**src/rtl/demux_chan_counter.sv**
```systemverilog
// demux_chan_counter
// Per-channel rising-edge counter for the four outputs of a 1-to-4 demux.
// Each channel has a saturating counter. A one-cycle-latency read port returns
// a counter value and can optionally clear that counter. A sticky flag reports
// any sample in which more than one demux output was high.

module demux_chan_counter #(
    parameter int CNT_W     = 8,
    parameter bit CLR_ON_RD = 1'b1
) (
    input  logic             clk,
    input  logic             rst,
    input  logic             a,
    input  logic             b,
    input  logic             c,
    input  logic             d,
    input  logic             rd_req,
    input  logic [1:0]       rd_sel,
    output logic [CNT_W-1:0] rd_data,
    output logic             rd_valid,
    input  logic             err_clr,
    output logic             onehot_err
);

    localparam int NUM_CH = 4;
    localparam logic [CNT_W-1:0] CNT_MAX = '1;
    localparam logic [CNT_W-1:0] CNT_ONE = CNT_W'(1);

    // Channel i corresponds to bit i: a=0, b=1, c=2, d=3.
    logic [NUM_CH-1:0] in_vec;
    logic [NUM_CH-1:0] prev_reg;
    logic [NUM_CH-1:0] edge_vec;

    // Every counter packed side by side, channel 0 in the low slice.
    logic [NUM_CH*CNT_W-1:0] cnt_flat;

    logic [CNT_W-1:0] rd_data_reg;
    logic [CNT_W-1:0] rd_data_next;
    logic             rd_valid_reg;
    logic             onehot_err_reg;
    logic             onehot_err_next;
    logic             multi_hot;

    assign in_vec   = {d, c, b, a};
    assign edge_vec = in_vec & ~prev_reg;

    // Hold the previous sample of each input. It resets to 0, so an input
    // that is already high on the first clock after reset counts as an edge.
    always_ff @(posedge clk or posedge rst) begin
        if (rst) begin
            prev_reg <= '0;
        end else begin
            prev_reg <= in_vec;
        end
    end

    // One saturating counter per channel. A clear-on-read of a channel takes
    // priority over its increment, but an edge on the same clock is kept by
    // restarting the counter at 1 instead of 0.
    generate
        for (genvar gi = 0; gi < NUM_CH; gi++) begin : g_ch
            logic [CNT_W-1:0] cnt_reg;
            logic [CNT_W-1:0] cnt_next;
            logic             rd_hit;

            assign rd_hit = CLR_ON_RD && rd_req && (rd_sel == 2'(gi));

            // Next-count selection: clear on read, else increment unless saturated.
            always_comb begin
                cnt_next = cnt_reg;
                if (rd_hit) begin
                    cnt_next = edge_vec[gi] ? CNT_ONE : '0;
                end else if (edge_vec[gi] && (cnt_reg != CNT_MAX)) begin
                    cnt_next = cnt_reg + CNT_ONE;
                end
            end

            // Counter register.
            always_ff @(posedge clk or posedge rst) begin
                if (rst) begin
                    cnt_reg <= '0;
                end else begin
                    cnt_reg <= cnt_next;
                end
            end

            assign cnt_flat[gi*CNT_W +: CNT_W] = cnt_reg;
        end
    endgenerate

    // Select the requested counter's current (pre-update) value; hold the
    // previous read data when no read is requested.
    always_comb begin
        rd_data_next = rd_data_reg;
        if (rd_req) begin
            case (rd_sel)
                2'd0:    rd_data_next = cnt_flat[0*CNT_W +: CNT_W];
                2'd1:    rd_data_next = cnt_flat[1*CNT_W +: CNT_W];
                2'd2:    rd_data_next = cnt_flat[2*CNT_W +: CNT_W];
                default: rd_data_next = cnt_flat[3*CNT_W +: CNT_W];
            endcase
        end
    end

    // Read pipeline register: data plus a one-cycle valid pulse per request.
    always_ff @(posedge clk or posedge rst) begin
        if (rst) begin
            rd_data_reg  <= '0;
            rd_valid_reg <= 1'b0;
        end else begin
            rd_data_reg  <= rd_data_next;
            rd_valid_reg <= rd_req;
        end
    end

    // Two or more outputs high at once: any pair being high covers it.
    assign multi_hot = (a & b) | (a & c) | (a & d) | (b & c) | (b & d) | (c & d);

    // Sticky error: a new violation wins over a simultaneous clear.
    always_comb begin
        onehot_err_next = onehot_err_reg;
        if (err_clr) begin
            onehot_err_next = 1'b0;
        end
        if (multi_hot) begin
            onehot_err_next = 1'b1;
        end
    end

    // Error flag register.
    always_ff @(posedge clk or posedge rst) begin
        if (rst) begin
            onehot_err_reg <= 1'b0;
        end else begin
            onehot_err_reg <= onehot_err_next;
        end
    end

    assign rd_data    = rd_data_reg;
    assign rd_valid   = rd_valid_reg;
    assign onehot_err = onehot_err_reg;

endmodule

```
**config.mk**
```make
export PLATFORM = asap7
export DESIGN_NAME = demux_chan_counter
export DESIGN_NICKNAME = d
export VERILOG_FILES = /design/src/rtl/demux_chan_counter.sv
export SDC_FILE = /design/constraint.sdc
export NUM_CORES = 1
export LEC_CHECK = 0
export ABC_AREA = 1
export BUFFER_PORTS_ARGS = -buffer_cell BUFx2_ASAP7_75t_R
export CAP_MARGIN = 20
export CORE_MARGIN = 1
export CORE_UTILIZATION = 40
export CORNER = TC
export CTS_BUF_LIST = BUFx8_ASAP7_75t_R
export DETAILED_ROUTE_END_ITERATION = 10
export GPL_ROUTABILITY_DRIVEN = 0
export SETUP_SLACK_MARGIN = 10.0
export SYNTH_ARGS = -nofsm -noshare
export SYNTH_HDL_FRONTEND = slang
export SYNTH_SLANG_ARGS = --single-unit
```
**constraint.sdc**
```tcl
# times in ps, capacitances in fF
create_clock -name clk -period 520 [get_ports clk]
set_input_delay 78 -clock clk [delete_from_list [all_inputs] [get_ports clk]]
set_output_delay 78 -clock clk [all_outputs]
set_load 0.5 [all_outputs]
```
; ---- Word level (Yosys, flattened, before mapping)
; Cells that the tools add are included.
[totals]
reg_bits = 46
inputBits = 10
output_inout_bits = 10
word_cells = 61
[op_classes]
addsub = 4
eq_ne = 7
mux = 15
bitwise_logic = 13
reduce_logical = 14
[ops]
columns = cell, n
row1 = 8-bit two-way mux, 8
row2 = 8-bit by 1-bit adder with 8-bit output (second input constant), 4
row3 = 8-bit != test (second input constant), 4
row4 = 8-bit case mux with 3 select lines, 1
row5 = 2-bit nonzero test, 5
row6 = 1-bit logical AND, 8
row7 = 1-bit AND, 6
row8 = 1-bit two-way mux, 6
row9 = 1-bit OR, 5
row10 = 4-bit AND, 1
row11 = 2-bit == test (second input constant), 2
row12 = 4-bit NOT, 1
row13 = 2-bit by 1-bit == test with 1-bit output (second input constant), 1
row14 = 2-bit logical NOT, 1

; ---- Depth between registers and ports, before layout
[logic_depth]
depth_word = 7
mapped_depth = 7
depth_no_buf = 6

; ---- Worst setup path before layout
; No wires, ideal clock.
[synth_path]
path_type = register -> register
start = register g_ch[0].cnt_reg[0]
end = register g_ch[0].cnt_reg[2]
t_arrival_ps = 217.5
path_slack_ps = 277.7
stages_incl_launch_ff = 7
synth_period_minus_slack_ps = 242.3
cell_sequence = DFFASRHQNx1 > NOR2x1 > NAND2x1 > OAI21x1 > INVx1 > NAND2x1 > AOI21x1
[synth_via]
elab_chain_len = 3
word_cells_on_any_way = 6
cone_classes = 1 x add/sub / 1 x eq/ne / 2 x mux / 2 x reduce/logical
[synth_lines]
columns = item, line_no
row1 = "start, declared", 62  ; logic [CNT_W-1:0] cnt_reg;
row2 = "start signal, assigned", 83  ; cnt_reg <= cnt_next;
row3 = 8-bit by 1-bit adder with 8-bit output / 8-bit != test (equally long branches), "74, 73"
row4 = 8-bit two-way mux / 1-bit logical AND (equally long branches), 73  ; end else if (edge_vec[gi] && (cnt_reg != CNT_MAX)) begin
row5 = 8-bit two-way mux / 2-bit nonzero test (equally long branches), --
; Several ways; a longest one is shown, not always the timed one. The select of a mux whose other input is x is not followed.
; A chain may end at the register's enable or synchronous reset.

; ---- Worst setup path after layout
; Same ends and word-level chain as after synthesis.

==> flow_summary.ini <==
[die]
ioPinCount = 20
coreArea_um2 = 108
fp-row-count = 38
die_x_um = 12.6
die_h_um = 12.6
initial_core_util = 0.415
die_area_um2 = 158

[global_routing]
grt_pass1_vias = 2707
use_m4 = 0.0160
track_usage = 0.0622
grt_pass1_wl_um = 1300
gr-usage-m3 = 0.118
busiest_layer = M2
use_m2 = 0.152
grt_max_degree = 47
overflow = 0

[placed_design]
place_hpwl_um = 601
dp_cells = 470
port_buffers = 19

[min_path]
holdCritStartpoint = c
hold_depth = 1
min_path_type = in -> reg
min_to = prev_reg[2]

[synth]
synth.distinct_cells = 27
syn_inst = 337
mappedNetlistArea_um2 = 44.8
synth_top_area_share = 0.389
synth_xor_area_frac = 0.0107
synth-seq-cells = 46
seq_area_frac_synth = 0.389
synth_comb_area_leader = simple AND/OR/NAND/NOR gates
synth-adder-area-share = 0
synthTopCellsByArea = DFFASRHQNx1, NOR2x1, AOI21x1, OAI21x1, NAND2x1
syn_area_per_cell_um2 = 0.133
synth_compound_area_frac = 0.204
yosysTopAreaCell = DFFASRHQNx1
yosys.area_share.simple = 0.322
synth_flop_cell = DFFASRHQNx1
async_flop_share = 1.00
yosys_warnings = 1

[clock_network]
clkTransAtPathRegs_ps = 19
cts_buffer_depth = 2
numClockSinks = 46
cts_buffers = 5
clock_latency_ps = 51
h-tree-depth = 2
cts_resized = 0
cts-root-buf = BUFx8
cts_setup_buffers = 0
hold_buffers = 0
cts_tree = done

[routing]
via_per_inst = 6.01
drtIter0Drc = 78
num_vias = 2871
wl_um = 775
post_drt_wl_per_cell_um = 1.62
drtPass1Iterations = 3
drc = 0
drtAntennaViolNets = 0

[sta]
worstMarginPinSlew_ps = 203
rsz0062_at_grt = false
min_period_ps = 266
fin_worst_skew_ps = 3.87
setup_viol = 0
setup_tns_ps = 0
slew_violations = 0
max_freq_mhz = 3760
hold_violations = 0
relSlewSlack = 0.366
final.period_utilization = 0.511

[critical_path]
rrSetupSlack_ps = 254
crit_type = reg -> reg
rr_worst_depth = 6
crit_arrival_ps = 297
cp-start-kind = flop
regToRegEndpoint = g_ch[0].cnt_reg[2]
cp_max_fo = 7
end_kind = flop
cp.required_ps = 551
r2r-start = g_ch[0].cnt_reg[0]

[status]
status = completed

[power_and_ir_drop]
leakagePower_nw = 31.5
power_density_nw_per_um2 = 5290
peakVddDrop_v = 0.00216

[layout]
final_cell_count_no_fill = 478
fill_cells = 604
layout_common_cells = INVx1, NOR2x1, DFFASRHQNx1, TIEHIx1, NAND2x1
nNetsFinal = 411
num_antenna_cells = 0
drive_gt1_frac = 0.174
areaGrowthSynthToFinish_pct = 13.4
largest_register_ffs = 32

[flow_run]
max_cap_violations = 0
==> kinds of logic (layout without fill, tap and decap cells) <==
kind of cell,count (synthesis),in the layout
AOI/OAI and AO/OA,79,79
xor gates and xnor gates,3,3
buffers and inverters,64,84
DFF,46,46
other,1,46
and+or+nand+nor,144,144
==> per-stage QoR <==
step	total power, mW	util	setup WS (ps)	instance area (um^2)	hold WS [ps]
5_1_grt	0.282	0.471	242	50.9	27.3
6_report	0.269	0.471	254	50.9	29.5
4_1_cts	0.273	0.471	255	50.9	28.9
3_5_place_dp	0.199	0.460	213	49.7	58.1
3_3_place_gp	0.199	0.460	218	49.7	58.5
2_1_floorplan	0.187	-	278	46.8	55.7
==> worst max-delay path: stages (launching register included) <==
cell	delay [ps]
DFFASRHQNx1	74
NOR2x1	47
NAND2x1	42
OAI21x1	26
INVx1	28
NAND2x1	14
AOI21x1	14
==> report_power, final <==
group | switching, mW | internal (mW)
combinational | 0.0455 | 0.0299
sequential | 0.0205 | 0.0999
clock | 0.0379 | 0.0355
==> worst max-delay path by stage <==
stage,from,endpoint,depth (start not counted)
4_1_cts,g_ch[0].cnt_reg[0],g_ch[0].cnt_reg[2],6
2_1_floorplan,g_ch[0].cnt_reg[0],g_ch[0].cnt_reg[2],6
3_5_place_dp,rd_sel[0],g_ch[2].cnt_reg[0],6
5_1_grt,g_ch[0].cnt_reg[0],g_ch[0].cnt_reg[2],6
3_3_place_gp,rd_sel[0],g_ch[2].cnt_reg[0],6
6_report,g_ch[0].cnt_reg[0],g_ch[0].cnt_reg[2],6
==> per-layer routing <==
layer / routed length [um] / share of wire
M7: 0 / 0
M4: 41 / 0.053
M3: 371 / 0.48
M6: 0 / 0
M2: 341 / 0.44
M5: 20 / 0.026
==> cell type report <==
class	count	area [um^2]	share of cell area
clock inverters	3	0.248	0.00487
inverters	57	2.60	0.0510
tie cells	46	2.01	0.0396
well taps	76	2.22	0.0436
flip-flops and latches	46	17.4	0.343
multi-input cells	226	24.1	0.474
repair buffers	19	1.39	0.0272
clock buffers	5	0.875	0.0172
==> synthesized netlist by cell type, types with 2 or more instances <==
cell type	count
BUFx3	2
AND3x1	17
BUFx6f	2
NOR2x2	6
INVx1	51
NAND2x2	3
OA211x2	2
NOR3x1	8
OAI21x1	26
OA21x2	12
AO22x1	3
AND2x2	9
OR3x1	9
AOI21x1	29
OAI22x1	2
DFFASRHQNx1	46
XOR2x2	3
AO21x1	3
BUFx2	3
NAND3x1	10
NAND2x1	30
NOR2x1	50
INVx2	6
AOI211x1	2
(Power assumes the default switching activity.)
